## src/rtl/ws2812_pkg.sv

```systemverilog
`default_nettype none
// ============================================================================
// Module      : ws2812_pkg
// Description : Shared widths, frame-FSM encodings and frame-length helper
//               for the ws2812 frame scheduler.
// Revision    : 1.0 - initial release
// ============================================================================
package ws2812_pkg;

  localparam int c_RGB_W = 24;
  localparam int c_CH_W  = 8;

  localparam int                c_ST_W     = 1;
  localparam logic [c_ST_W-1:0] c_ST_LATCH = 1'b0;
  localparam logic [c_ST_W-1:0] c_ST_RUN   = 1'b1;

  function automatic int frame_cycles(input int sys_clk_hz, input int frame_hz);
    return sys_clk_hz / frame_hz;
  endfunction

endpackage
`default_nettype wire

```

## src/rtl/rr_arb2.sv

```systemverilog
`default_nettype none
// ============================================================================
// Module      : rr_arb2
// Description : Two-requester round-robin arbiter; a requester whose ack is
//               currently high is masked so a held request cannot win twice.
// Revision    : 1.0 - initial release
// ============================================================================
module rr_arb2 (
  input  logic       clk,
  input  logic       rst,
  input  logic [1:0] i_req,
  output logic [1:0] o_gnt,
  output logic [1:0] o_ack
);

  logic [1:0] r_ack;
  logic       r_favor_1;
  logic [1:0] w_elig;

  assign w_elig = i_req & ~r_ack;

  always_comb begin
    o_gnt = w_elig;
    if (w_elig == 2'b11) begin
      o_gnt = r_favor_1 ? 2'b10 : 2'b01;
    end
  end

  // The pointer only moves on a contested grant, and then points at the loser.
  always_ff @(posedge clk or posedge rst) begin
    if (rst) begin
      r_ack     <= 2'b00;
      r_favor_1 <= 1'b0;
    end else begin
      r_ack <= o_gnt;
      if (w_elig == 2'b11) begin
        r_favor_1 <= o_gnt[0];
      end
    end
  end

  assign o_ack = r_ack;

endmodule
`default_nettype wire

```

## src/rtl/ws2812_frame_sched.sv

```systemverilog
`default_nettype none
// ============================================================================
// Module      : ws2812_frame_sched
// Description : Double-buffered pixel store with two arbitrated writers, a
//               per-frame back-to-front copy and the driver latch/reset timing.
// Revision    : 1.0 - initial release
// ============================================================================
module ws2812_frame_sched
  import ws2812_pkg::*;
#(
  parameter int NUM_LEDS     = 8,
  parameter int ADDR_W       = 3,
  parameter int SYSTEM_CLOCK = 48000000,
  parameter int FRAME_HZ     = 60,
  parameter int RESET_CYCLES = 4800
) (
  input  logic              clk,
  input  logic              reset,
  input  logic              a_req,
  input  logic [ADDR_W-1:0] a_addr,
  input  logic [23:0]       a_rgb,
  output logic              a_ack,
  input  logic              b_req,
  input  logic [ADDR_W-1:0] b_addr,
  input  logic [23:0]       b_rgb,
  output logic              b_ack,
  input  logic [2:0]        bright_shift,
  input  logic [ADDR_W-1:0] drv_address,
  input  logic              drv_new_address,
  output logic [7:0]        drv_red,
  output logic [7:0]        drv_green,
  output logic [7:0]        drv_blue,
  output logic              drv_reset,
  output logic              frame_sync
);

  localparam int                c_FRAME_CYCLES = frame_cycles(SYSTEM_CLOCK, FRAME_HZ);
  localparam int                c_FC_W         = (c_FRAME_CYCLES > 1) ? $clog2(c_FRAME_CYCLES) : 1;
  localparam logic [c_FC_W-1:0] c_FC_LAST      = c_FC_W'(c_FRAME_CYCLES - 1);
  localparam logic [c_FC_W-1:0] c_FC_LATCH_END = c_FC_W'(RESET_CYCLES - 1);

  logic [c_FC_W-1:0]  r_fc;
  logic               r_armed;
  logic               r_frame_sync;
  logic [c_ST_W-1:0]  r_state;
  logic [c_ST_W-1:0]  w_state_next;
  logic               w_drv_reset;
  logic               w_frame_edge;

  logic [c_RGB_W-1:0] r_back  [NUM_LEDS];
  logic [c_RGB_W-1:0] r_front [NUM_LEDS];

  logic [1:0]         w_gnt;
  logic [1:0]         w_ack;
  logic               w_wr_en;
  logic [ADDR_W-1:0]  w_wr_addr;
  logic [c_RGB_W-1:0] w_wr_data;
  logic [c_RGB_W-1:0] w_pix;

  logic [c_CH_W-1:0]  r_red;
  logic [c_CH_W-1:0]  r_green;
  logic [c_CH_W-1:0]  r_blue;

  // The first edge after reset release is treated as a frame start, so the
  // first frame gets its frame_sync pulse like every later one.
  assign w_frame_edge = !r_armed || (r_fc == c_FC_LAST);

  always_ff @(posedge clk or posedge reset) begin
    if (reset) begin
      r_fc         <= '0;
      r_armed      <= 1'b0;
      r_frame_sync <= 1'b0;
    end else begin
      r_armed      <= 1'b1;
      r_frame_sync <= w_frame_edge;
      r_fc         <= w_frame_edge ? '0 : r_fc + 1'b1;
    end
  end

  always_ff @(posedge clk or posedge reset) begin
    if (reset) begin
      r_state <= c_ST_LATCH;
    end else begin
      r_state <= w_state_next;
    end
  end

  always_comb begin
    w_state_next = r_state;
    case (r_state)
      c_ST_LATCH: if (r_armed && (r_fc == c_FC_LATCH_END)) w_state_next = c_ST_RUN;
      c_ST_RUN:   if (r_fc == c_FC_LAST) w_state_next = c_ST_LATCH;
      default:    w_state_next = c_ST_LATCH;
    endcase
  end

  always_comb begin
    w_drv_reset = (r_state == c_ST_LATCH);
  end

  rr_arb2 u_arb (
    .clk   (clk),
    .rst   (reset),
    .i_req ({b_req, a_req}),
    .o_gnt (w_gnt),
    .o_ack (w_ack)
  );

  assign w_wr_en   = |w_gnt;
  assign w_wr_addr = w_gnt[0] ? a_addr : b_addr;
  assign w_wr_data = w_gnt[0] ? a_rgb  : b_rgb;

  // Out-of-range addresses match no slot, so such writes are acked but dropped.
  always_ff @(posedge clk or posedge reset) begin
    if (reset) begin
      for (int i = 0; i < NUM_LEDS; i++) begin
        r_back[i]  <= '0;
        r_front[i] <= '0;
      end
    end else begin
      for (int i = 0; i < NUM_LEDS; i++) begin
        if (w_frame_edge) begin
          r_front[i] <= r_back[i];
        end
        if (w_wr_en && (w_wr_addr == ADDR_W'(i))) begin
          r_back[i] <= w_wr_data;
        end
      end
    end
  end

  always_comb begin
    w_pix = '0;
    for (int i = 0; i < NUM_LEDS; i++) begin
      if (drv_address == ADDR_W'(i)) begin
        w_pix = r_front[i];
      end
    end
  end

  always_ff @(posedge clk or posedge reset) begin
    if (reset) begin
      r_red   <= '0;
      r_green <= '0;
      r_blue  <= '0;
    end else if (drv_new_address) begin
      r_red   <= w_pix[2*c_CH_W +: c_CH_W] >> bright_shift;
      r_green <= w_pix[1*c_CH_W +: c_CH_W] >> bright_shift;
      r_blue  <= w_pix[0*c_CH_W +: c_CH_W] >> bright_shift;
    end
  end

  assign a_ack      = w_ack[0];
  assign b_ack      = w_ack[1];
  assign drv_red    = r_red;
  assign drv_green  = r_green;
  assign drv_blue   = r_blue;
  assign drv_reset  = w_drv_reset;
  assign frame_sync = r_frame_sync;

endmodule
`default_nettype wire

```

## config.mk

```make
export PLATFORM = asap7
export DESIGN_NAME = ws2812_frame_sched
export DESIGN_NICKNAME = d
export VERILOG_FILES = /design/src/rtl/ws2812_pkg.sv /design/src/rtl/rr_arb2.sv /design/src/rtl/ws2812_frame_sched.sv
export SDC_FILE = /design/constraint.sdc
export NUM_CORES = 1
export LEC_CHECK = 0
export BUFFER_PORTS_ARGS = -buffer_cell BUFx2_ASAP7_75t_R
export CAP_MARGIN = 20
export CORE_ASPECT_RATIO = 0.75
export CORE_UTILIZATION = 50
export CORNER = TC
export DETAILED_ROUTE_END_ITERATION = 6
export GPL_ROUTABILITY_DRIVEN = 0
export PLACE_DENSITY = 0.66
export SLEW_MARGIN = 5
export SYNTH_ARGS = -nofsm -noshare
export SYNTH_HDL_FRONTEND = slang
export SYNTH_SLANG_ARGS = --single-unit
```

## constraint.sdc

```tcl
# times in ps, capacitances in fF
create_clock -name clk -period 2480 [get_ports clk]
set_clock_uncertainty 10 [all_clocks]
set_input_delay 124 -clock clk [delete_from_list [all_inputs] [get_ports clk]]
set_output_delay 124 -clock clk [all_outputs]
set_load 0.5 [all_outputs]
```

==> out/results.txt, run 1 <==
status = finished clean
crit path DAT = 728 ps
total number of vias = 20550
Mapped Area = 306.3 um2
final layout net count = 2441
Netlist cell types = 36
Post-DRT Antenna Nets = 0
gr ovfl total = 0
initial core utilization = 0.5037
share of post-route cells with drive strength above 1 = 0.3027
Post-Syn Area per Cell = 0.1585 um2
DRC Markers = 0
unrepaired setup endpoints after global routing = no
Seq/Total Area, Yosys = 0.5371
Setup crit end kind = register
Die ar. = 716.7 um2
Area Overhead vs Synth = 11.10%
first-pass GRT wire length = 10660 um
Final setup viols = 0
post-CTS sizing = 0
CP Class = reg -> reg
Setup TNS Final = 0 ps
Max-slew headroom = 0.06578
gr usage total = 0.1178
CTS Root Cell = BUFx8
Yosys reg bits = 434
Leak = 220.4 nW
largest net degree at the start of global routing = 192
top post-synthesis cells by area = DFFASRHQNx1 (54%), NAND2x1 (7.9%), OA21x2 (7.5%)
post-synth top area share = 0.5371
die height = 23.44 um
Slew Limit Fails = 0
CP max FO = 191
non-filler cells, final = 2590
vias in the first global route = 17520
Gate Count Post-Synth = 1933
Setup Fix Bufs, Post-CTS = 0
CTS tree = done
fraction of registers with async set/reset = 1.000
fin crit share = 0.2688
CTS clk-pin slew, worst paths = 17 ps
M3 WL = 3182 um
core area = 608.2 um2
I/O pins = 93
Row Count = 79
# Max-Cap Violations = 0
pin slew with the least headroom to its limit = 299.0 ps
DP HPWL = 4463 um
Hold Crit Class = in -> async
clock sinks = 434
Pwr per Cell Area = 2282 mW/mm2
Synth area leader = DFFASRHQNx1
worst-skew pair later-pin latency = 95 ps
Max Buffers Root-to-Sink = 3
critical path data required time = 2541 ps
n_diodes = 0
Final Hold Viols = 0
H-tree depth = 1
Pre-antenna DRT Iters = 5
cts hold-fix bufs = 0
DRC marker count from the first detailed-route iteration = 713
max frequency = 1500 MHz
Cell Count Post-Placement = 2547
most common cell after layout, fill and taps aside = TIEHIx1
CP Launch Type = register
vias per cell = 7.934
Worst VDD drop = 920.0 uV
most used cells in the layout excluding fill and tap cells = TIEHIx1 (435), DFFASRHQNx1 (434), NAND2x1 (275), AND2x2 (261), OA21x2 (224)
CTS Buf Count = 23
min Tclk post-route = 666.7 ps
wl on M2 = 2957 um
Die W = 30.58 um
Synth Warn # = 1
Port Buffer Count = 92
final wirelength = 7130 um
most common flop cell mapped by yosys = DFFASRHQNx1
DR WL M4 = 905 um
WL per Instance = 2.753 um
[final cells by class]
class	count	area (um2)
Sequential cell	434	164.5
Inverter	72	3.237
Timing Repair Buffer	116	9.914
Multi-Input combinational cell	1294	128.8
Clock buffer	33	8.427
Clock inverter	8	0.6269
Fill cell	3103	267.8
Tie cell	435	19.03
Tap cell	198	5.774
[flip-flops by register name (all words and copies together) (netlist names)]
signal	cells
drv_blue	8
drv_green	8
drv_red	8
frame_sync	1
r_armed	1
r_back	192
r_fc	20
r_front	192
r_state	1
u_arb.o_ack	2
u_arb.r_favor_1	1
[synthesized netlist by cell type, drive strengths merged, types with 22 or more instances]
library cell and count:
OA21 224, BUF 132, DFFASRHQN 434, AND2 262, OR3 38, OR4 24, NAND2 275, NOR2 22
INV 72, AND3 29, AOI21 179, OA211 34, AO21 77
[through the flow]
| step | util | power [mW] | worst slack (ps) | cell area, um2 | hold slack, ps |
|---|---|---|---|---|---|
| after floorplan | - | 0.6092 | 1136 | 325.3 | 43.90 |
| after global placement | 0.5433 | 0.6327 | 1804 | 330.4 | 49.05 |
| after detailed placement | 0.5433 | 0.6357 | 1796 | 330.4 | 49.28 |
| after CTS | 0.5582 | 0.7770 | 1825 | 339.5 | 33.08 |
| after global routing | 0.5596 | 0.8004 | 1784 | 340.4 | 30.13 |
| final | 0.5596 | 0.7768 | 1813 | 340.4 | 33.04 |
[where the power goes]
group	total (mW)	leakage [nW]	switching, mW	internal, mW
logic	0.233	126	0.103	0.130
clock network	0.144	13.7	0.0718	0.0721
registers	0.400	81.1	0.0658	0.334
total	0.777	220	0.240	0.536
[path summary, 6_finish.rpt]
| check | startpoint | slack [ps] | cells past startpoint | end |
|---|---|---|---|---|
| max in group asynchronous | reset | 2098 | 5 | r_back[92] |
| min in group clk | r_back[97] | 40 | 1 | r_front[97] |
| hold / removal | reset | 33 | 2 | r_front[7] |
| hold reg to reg | r_back[97] | 40 | 1 | r_front[97] |
| setup reg to reg | r_fc[0] | 1813 | 9 | r_front[172] |
| setup / recovery | r_fc[0] | 1813 | 9 | r_front[172] |
[metal layers]
layer  part of all wire  vias to the layer above  global-route usage
M1                    -                     6976                   -
M2                 0.41                    12020              0.3361
M3                 0.45                     1505              0.2132
M4                 0.13                       52             0.02573
M5                0.012                        0             0.01071
M6                    0                        0                   0
M7                    0                        -                   0
[worst max-delay path, cell delays in order (launching register included)]
cell	delay [ps]
DFFASRHQNx1	77
OR5x1	70
OR4x1	58
INVx1	15
AND3x1	33
NOR2x1	16
BUFx10	50
INVx4	91
BUFx6f	87
OA21x2	49
[logic make-up (layout without fill, tap and decap cells)]
group           count (synthesis)  after routing  share of synthesized area
simple gates                  680            680                     0.1969
compound gates                609            609                     0.2210
flops                         434            434                     0.5371
buf+inv                       204            229                    0.04226
xor+xnor                        5              5                   0.002618
other cells                     1            435                  0.0001428
No activity file was read; power rests on OpenSTA's default activity.
==> inputs of run 2 (changes only) <==
ABC_AREA = 1   (was unset)
PLACE_DENSITY = 0.68   (was 0.66)
clock period = 570 ps   (was 2480 ps; I/O delays follow)
==> out/results.txt, run 2 <==
Final Hold Viols = 0 (unchanged)
Mapped Area = 333.3 um2 (was 306.3 um2)
Setup WS pre-CTS = 152.5 ps (was 1796 ps)
Hold Crit Class = in -> reg (was in -> async)
Area Overhead vs Synth = 10.95% (was 11.10%)
post-synth top area share = 0.4936 (was 0.5371)
Leak = 233.0 nW (was 220.4 nW)
Gate Count Post-Synth = 2251 (was 1933)
Pwr Total = 3.211 mW (was 0.7768 mW)
DRC marker count from the first detailed-route iteration = 432 (was 713)
Netlist cell types = 32 (was 36)
fin crit share = 0.8882 (was 0.2688)
synth cell count leaders = NAND2x1 (489), DFFASRHQNx1 (434), OAI21x1 (368), INVx1 (269), NOR2x1 (161) (was DFFASRHQNx1 (434), NAND2x1 (275), AND2x2 (261), OA21x2 (224), AOI21x1 (179))
Setup crit end kind = register (unchanged)
most used cells in the layout excluding fill and tap cells = NAND2x1 (489), TIEHIx1 (435), DFFASRHQNx1 (434), OAI21x1 (368), INVx1 (267) (was TIEHIx1 (435), DFFASRHQNx1 (434), NAND2x1 (275), AND2x2 (261), OA21x2 (224))
Crit path largest cell delay = 68 ps (was 91 ps)
CP max-delay cell = DFFASRHQNx1 (was INVx4)
most common flop cell mapped by yosys = DFFASRHQNx1 (unchanged)
Yosys reg bits = 434 (unchanged)
n_diodes = 0 (unchanged)
Post-DRT Antenna Nets = 0 (unchanged)
CP max FO = 99 (was 191)
M3 GRT Util = 0.2124 (was 0.2132)
Largest regs = r_back x192, r_front x192, r_fc x20 (unchanged)
clock sinks = 434 (unchanged)
Seq/Total Area, Yosys = 0.4936 (was 0.5371)
cts hold-fix bufs = 22 (was 0)
status = finished clean (unchanged)
I/O pins = 93 (unchanged)
first-pass GRT wire length = 11000 um (was 10660 um)
CTS Root Cell = BUFx8 (unchanged)
Max-slew headroom = 0.1366 (was 0.06578)
Setup TNS Final = 0 ps (unchanged)
share of post-route cells with drive strength above 1 = 0.1092 (was 0.3027)
Synth Warn # = 1 (unchanged)
Slew Limit Fails = 0 (unchanged)
crit-path cells = INVx1 -> NAND2x1 -> NOR2x1 -> AND3x1 -> AOI21x1 -> BUFx24 -> BUFx24 -> NAND2x1 -> OA21x2 (was OR5x1 -> OR4x1 -> INVx1 -> AND3x1 -> NOR2x1 -> BUFx10 -> INVx4 -> BUFx6f -> OA21x2)
largest net degree at the start of global routing = 124 (was 192)
pin slew with the least headroom to its limit = 276.3 ps (was 299.0 ps)
fill count = 3364 (was 3103)
Pwr per Cell Area = 8683 mW/mm2 (was 2282 mW/mm2)
H-tree depth = 1 (unchanged)
WL per Instance = 2.507 um (was 2.753 um)
Die W = 31.81 um (was 30.58 um)
gr usage total = 0.1142 (was 0.1178)
min Tclk post-route = 506.3 ps (was 666.7 ps)
CTS clk-pin slew, worst paths = 17 ps (about the same)
GR peak layer = M2 (unchanged)
fraction of registers with async set/reset = 1.000 (unchanged)
Worst VDD drop = 3690 uV (was 920.0 uV)
Setup Fix Bufs, Post-CTS = 0 (unchanged)
Row Count = 82 (was 79)
CP Class = reg -> reg (unchanged)
Pre-antenna DRT Iters = 4 (was 5)
critical path buffer and inverter count = 3 (was 4)
vias per cell = 7.250 (was 7.934)
final wirelength = 7383 um (was 7130 um)
M4 usage = 0.02929 (was 0.02573)
CTS tree = done (unchanged)
critical path data required time = 634 ps (was 2541 ps)
top post-synthesis cells by area = DFFASRHQNx1 (49%), OAI21x1 (13%), NAND2x1 (13%) (was DFFASRHQNx1 (54%), NAND2x1 (7.9%), OA21x2 (7.5%))
Port Buffer Count = 92 (unchanged)
core area = 658.8 um2 (was 608.2 um2)
vias in the first global route = 18550 (was 17520)
# Max-Cap Violations = 0 (unchanged)
non-filler cells, final = 2945 (was 2590)
FF+latch area = 164.5 um2 (unchanged)
max frequency = 1975 MHz (was 1500 MHz)
final layout net count = 2788 (was 2441)
Crit path max-delay family = simple AND/OR/NAND/NOR gates (was buffers and inverters)
Max Buffers Root-to-Sink = 3 (unchanged)
DRC Markers = 0 (unchanged)
unrepaired setup endpoints after global routing = no (unchanged)
crit path DAT = 570 ps (was 728 ps)
M2 Usage GRT = 0.3138 (was 0.3361)
Cell Count Post-Placement = 2878 (was 2547)
CP Launch Type = register (unchanged)
total number of vias = 21350 (was 20550)
worst-skew pair later-pin latency = 98 ps (was 95 ps)
die height = 24.36 um (was 23.44 um)
Synth area leader = DFFASRHQNx1 (unchanged)
initial core utilization = 0.5059 (was 0.5037)
DP HPWL = 5077 um (was 4463 um)
most common cell after layout, fill and taps aside = NAND2x1 (was TIEHIx1)
worst setup margin = 63.71 ps (was 1813 ps)
count leader, synth = NAND2x1 (was DFFASRHQNx1)
CTS Buf Count = 24 (was 23)
Post-Syn Area per Cell = 0.1481 um2 (was 0.1585 um2)
gr ovfl total = 0 (unchanged)
Die ar. = 774.9 um2 (was 716.7 um2)
Final Util = 0.5613 (was 0.5596)
multi-input logic area = 143.5 um2 (was 128.8 um2)
Final setup viols = 0 (unchanged)
-- run 2: logic make-up after synthesis --
kind of cell	Yosys count	synth area share
AO/OA/AOI/OAI	588	0.2022
flip-flops	434	0.4936
AND/OR/NAND/NOR	798	0.2259
buffers and inverters	425	0.07573
XOR/XNOR	5	0.002406
other	1	0.0001312
-- run 2: routing by layer --
layer  wire, um  vias up
M1            -     7625
M2         3036    12320
M3         3384     1329
M4          872       73
M5           90        0
M6            0        0
M7            0        -
-- run 2: worst reg2reg max path, delay by kind of cell (launching register included) --
kind	cells	stage delay, ps
buffers and inverters	3	121
DFF	1	68
AOI/OAI and AO/OA	2	76
and+or+nand+nor	4	210
-- run 2: layout make-up --
class                      count  share of cell area
clock buffer                  37             0.02642
tie                          435             0.05146
multi-input combinational   1391              0.3880
inverter                     272             0.03277
sequential                   434              0.4449
tap                          206             0.01625
clock inverter                 5            0.001104
timing repair buffer         165             0.03904
-- run 2: per-stage QoR --
stage / hold WS, ps / area, um2
after CTS: 0.1090 / 368.8
after floorplan: 31.23 / 352.3
final: 3.291 / 369.8
after detailed placement: 46.94 / 356.9
after global placement: 46.58 / 356.9
after global routing: 0.6289 / 369.8
-- run 2: power by group --
group	total [mW]	internal (mW)	switching [mW]
logic	0.930	0.355	0.574
registers	1.61	1.33	0.275
clock network	0.675	0.360	0.315
total	3.21	2.05	1.16
-- run 2: worst paths after layout --
check	cells past startpoint	end	startpoint	slack (ps)
worst min-delay path	5	drv_red[1]	bright_shift[2]	3
worst max-delay path	9	r_front[5]	r_fc[0]	64
worst min register to register	1	r_front[118]	r_back[118]	39
worst max register to register	9	r_front[5]	r_fc[0]	64
min in group asynchronous	6	r_front[140]	reset	7
max in group asynchronous	7	r_back[185]	reset	362
==> inputs of run 3 (changes only) <==
--- a/config.mk
+++ b/config.mk
@@ -15,2 +15,3 @@
 export GPL_ROUTABILITY_DRIVEN = 0
+export MAX_ROUTING_LAYER = M5
 export PLACE_DENSITY = 0.68
@@ -19,2 +20,4 @@
 export SYNTH_HDL_FRONTEND = slang
+export SYNTH_HIERARCHICAL = 1
+export SYNTH_MINIMUM_KEEP_SIZE = 0
 export SYNTH_SLANG_ARGS = --single-unit
==> constraint.sdc (replaced) <==
# times in ps, capacitances in fF
create_clock -name clk -period 570 [get_ports clk]
set_clock_uncertainty 10 [all_clocks]
set_input_delay 85.5 -clock clk [delete_from_list [all_inputs] [get_ports clk]]
set_output_delay 85.5 -clock clk [all_outputs]
set_load 0.5 [all_outputs]
==> out/results.txt, run 3 <==
Largest regs = r_back x192, r_front x192, r_fc x20 (unchanged)
CTS Buf Count = 23 (was 24)
total number of vias = 20460 (was 21350)
initial core utilization = 0.5028 (was 0.5059)
Post-Syn Area per Cell = 0.1491 um2 (was 0.1481 um2)
die height = 23.95 um (was 24.36 um)
max frequency = 2138 MHz (was 1975 MHz)
Die ar. = 749.0 um2 (was 774.9 um2)
n_diodes = 0 (unchanged)
Post-DRT Antenna Nets = 0 (unchanged)
WL per Instance = 2.396 um (was 2.507 um)
Max-slew headroom = -0.04098 (was 0.1366)
Setup WS pre-CTS = 97.77 ps (was 152.5 ps)
largest net degree at the start of global routing = 162 (was 124)
Hold Crit Class = in -> async (was in -> reg)
CP most frequent cell = NOR2x2
critical path buffer and inverter count = 1 (was 3)
Port Buffer Count = 92 (unchanged)
worst-skew pair later-pin latency = 98 ps (about the same)
fraction of registers with async set/reset = 1.000 (unchanged)
Row Count = 81 (was 82)
vias per cell = 7.180 (was 7.250)
Setup crit end kind = register (unchanged)
Setup TNS Final = 0 ps (unchanged)
Die W = 31.27 um (was 31.81 um)
post-CTS sizing = 0
fill count = 3271 (was 3364)
first-pass GRT wire length = 10500 um (was 11000 um)
M3 WL = 3430 um (was 3384 um)
Crit path max-delay family = simple AND/OR/NAND/NOR gates (unchanged)
final wirelength = 6826 um (was 7383 um)
multi-input logic area = 132.7 um2 (was 143.5 um2)
FF+latch area = 164.5 um2 (unchanged)
Final setup viols = 0 (unchanged)
Seq/Total Area, Yosys = 0.5121 (was 0.4936)
count leader, synth = DFFASRHQNx1 (was NAND2x1)
CP max-delay cell = DFFASRHQNx1 (unchanged)
crit path DAT = 543 ps (was 570 ps)
gr usage total = 0.1432 (was 0.1142)
Pre-antenna DRT Iters = 4 (unchanged)
CTS tree = done (unchanged)
I/O pins = 93 (unchanged)
top post-synthesis cells by area = DFFASRHQNx1 (51%), NAND2x1 (11%), OAI21x1 (9.3%) (was DFFASRHQNx1 (49%), OAI21x1 (13%), NAND2x1 (13%))
synth cell count leaders = DFFASRHQNx1 (434), NAND2x1 (393), INVx1 (291), OAI21x1 (255), NOR2x1 (170) (was NAND2x1 (489), DFFASRHQNx1 (434), OAI21x1 (368), INVx1 (269), NOR2x1 (161))
wl on M2 = 2659 um (was 3036 um)
fin crit share = 0.8205 (was 0.8882)
Leak = 215.9 nW (was 233.0 nW)
Worst VDD drop = 3067 uV (was 3690 uV)
final layout net count = 2696 (was 2788)
DRC marker count from the first detailed-route iteration = 486 (was 432)
crit-path cells = OR3x1 -> OR3x1 -> NOR2x2 -> NAND3x1 -> NOR2x2 -> NOR2x2 -> BUFx10 -> NAND2x1 -> OAI21x1 (was INVx1 -> NAND2x1 -> NOR2x1 -> AND3x1 -> AOI21x1 -> BUFx24 -> BUFx24 -> NAND2x1 -> OA21x2)
most common cell after layout, fill and taps aside = TIEHIx1 (was NAND2x1)
Synth area leader = DFFASRHQNx1 (unchanged)
Area Overhead vs Synth = 11.06% (was 10.95%)
Pwr per Cell Area = 9216 mW/mm2 (was 8683 mW/mm2)
gr ovfl total = 0 (unchanged)
post-synth top area share = 0.5121 (was 0.4936)
status = finished with violations (was finished clean)
H-tree depth = 1 (unchanged)
Max Used Layer = M5 (unchanged)
vias in the first global route = 18210 (was 18550)
Slew Limit Fails = 18 (was 0)
share of post-route cells with drive strength above 1 = 0.1270 (was 0.1092)
CP max FO = 79 (was 99)
min Tclk post-route = 467.7 ps (was 506.3 ps)
# Max-Cap Violations = 0 (unchanged)
Netlist cell types = 31 (was 32)
DRC Markers = 0 (unchanged)
Final Hold Viols = 0 (unchanged)
CTS clk-pin slew, worst paths = 19 ps (was 17 ps)
pin slew with the least headroom to its limit = 333.1 ps (was 276.3 ps)
Gate Count Post-Synth = 2155 (was 2251)
CP Launch Type = register (unchanged)
Max Buffers Root-to-Sink = 3 (unchanged)
R2R setup slack = 102 ps (was 64 ps)
Synth Warn # = 33 (was 1)
Mapped Area = 321.3 um2 (was 333.3 um2)
critical path data required time = 645 ps (was 634 ps)
Crit path largest cell delay = 75 ps (was 68 ps)
violated checks = max-slew violations
CP Class = reg -> reg (unchanged)
core area = 638.9 um2 (was 658.8 um2)
Yosys reg bits = 434 (unchanged)
unrepaired setup endpoints after global routing = no (unchanged)
most used cells in the layout excluding fill and tap cells = TIEHIx1 (435), DFFASRHQNx1 (434), NAND2x1 (393), INVx1 (290), OAI21x1 (255) (was NAND2x1 (489), TIEHIx1 (435), DFFASRHQNx1 (434), OAI21x1 (368), INVx1 (267))
DR WL M4 = 601 um (was 872 um)
clock sinks = 434 (unchanged)
most common flop cell mapped by yosys = DFFASRHQNx1 (unchanged)
DP HPWL = 4590 um (was 5077 um)
CTS Root Cell = BUFx8 (unchanged)
worst setup margin = 102.3 ps (was 63.71 ps)
Pwr Total = 3.288 mW (was 3.211 mW)
-- run 3: cell type report --
cell class / count / share of cell area
clock buffer: 31 / 0.02362
tie: 435 / 0.05333
clock inverter: 9 / 0.003800
timing repair buffer: 139 / 0.03306
tap: 203 / 0.01659
sequential: 434 / 0.4611
inverter: 294 / 0.03669
multi-input combinational: 1304 / 0.3718
-- run 3: layer usage --
layer / vias up / GRT usage
M7: - / -
M6: 0 / -
M5: 0 / 0.01410
M4: 124 / 0.01530
M3: 1104 / 0.2260
M2: 11860 / 0.2825
M1: 7365 / -
-- run 3: final timing paths --
kind | from | to | cells past startpoint
max | r_fc[0] | r_front[38] | 9
min | reset | u_arb/o_ack[1] | 3
max reg2reg | r_fc[0] | r_front[38] | 9
min reg2reg | r_back[190] | r_front[190] | 1
max in group asynchronous | reset | r_back[109] | 4
min in group clk | a_req | u_arb/r_favor_1 | 4
-- run 3: through the flow --
step	area, um2	hold WS (ps)	cells	util
after floorplan	340.2	45.58	2588	-
after global placement	346.9	47.69	2808	0.5430
after detailed placement	346.9	47.87	2808	0.5430
after CTS	356.8	3.740	2849	0.5585
after global routing	356.8	3.831	2849	0.5585
final	356.8	9.441	2849	0.5585
-- run 3: cell families (layout without fill, tap and decap cells) --
family / after synthesis / after routing / share of synthesized area
compound gates: 628 / 628 / 0.2200
other cells: 2 / 435 / 0.0002723
simple gates: 675 / 675 / 0.1924
xor+xnor: 1 / 1 / 0.0004992
flops: 434 / 434 / 0.5121
buf+inv: 415 / 473 / 0.07466
-- run 3: repair_timing --
action                                 4_1_cts  5_1_grt
endpoints found under the hold margin        3        0
hold buffers                                 1        0
setup buffers                                0        0
-- run 3: tightest hold or removal path: stages --
cell   delay [ps]
BUFx2          15
BUFx2          26
INVx1          19
-- run 3: report_power, final --
part	total (mW)	leakage (nW)	switching, mW	internal [mW]
registers	1.62	76.0	0.263	1.35
clock network	0.639	14.2	0.319	0.320
logic	1.03	126	0.579	0.455
total	3.29	216	1.16	2.13
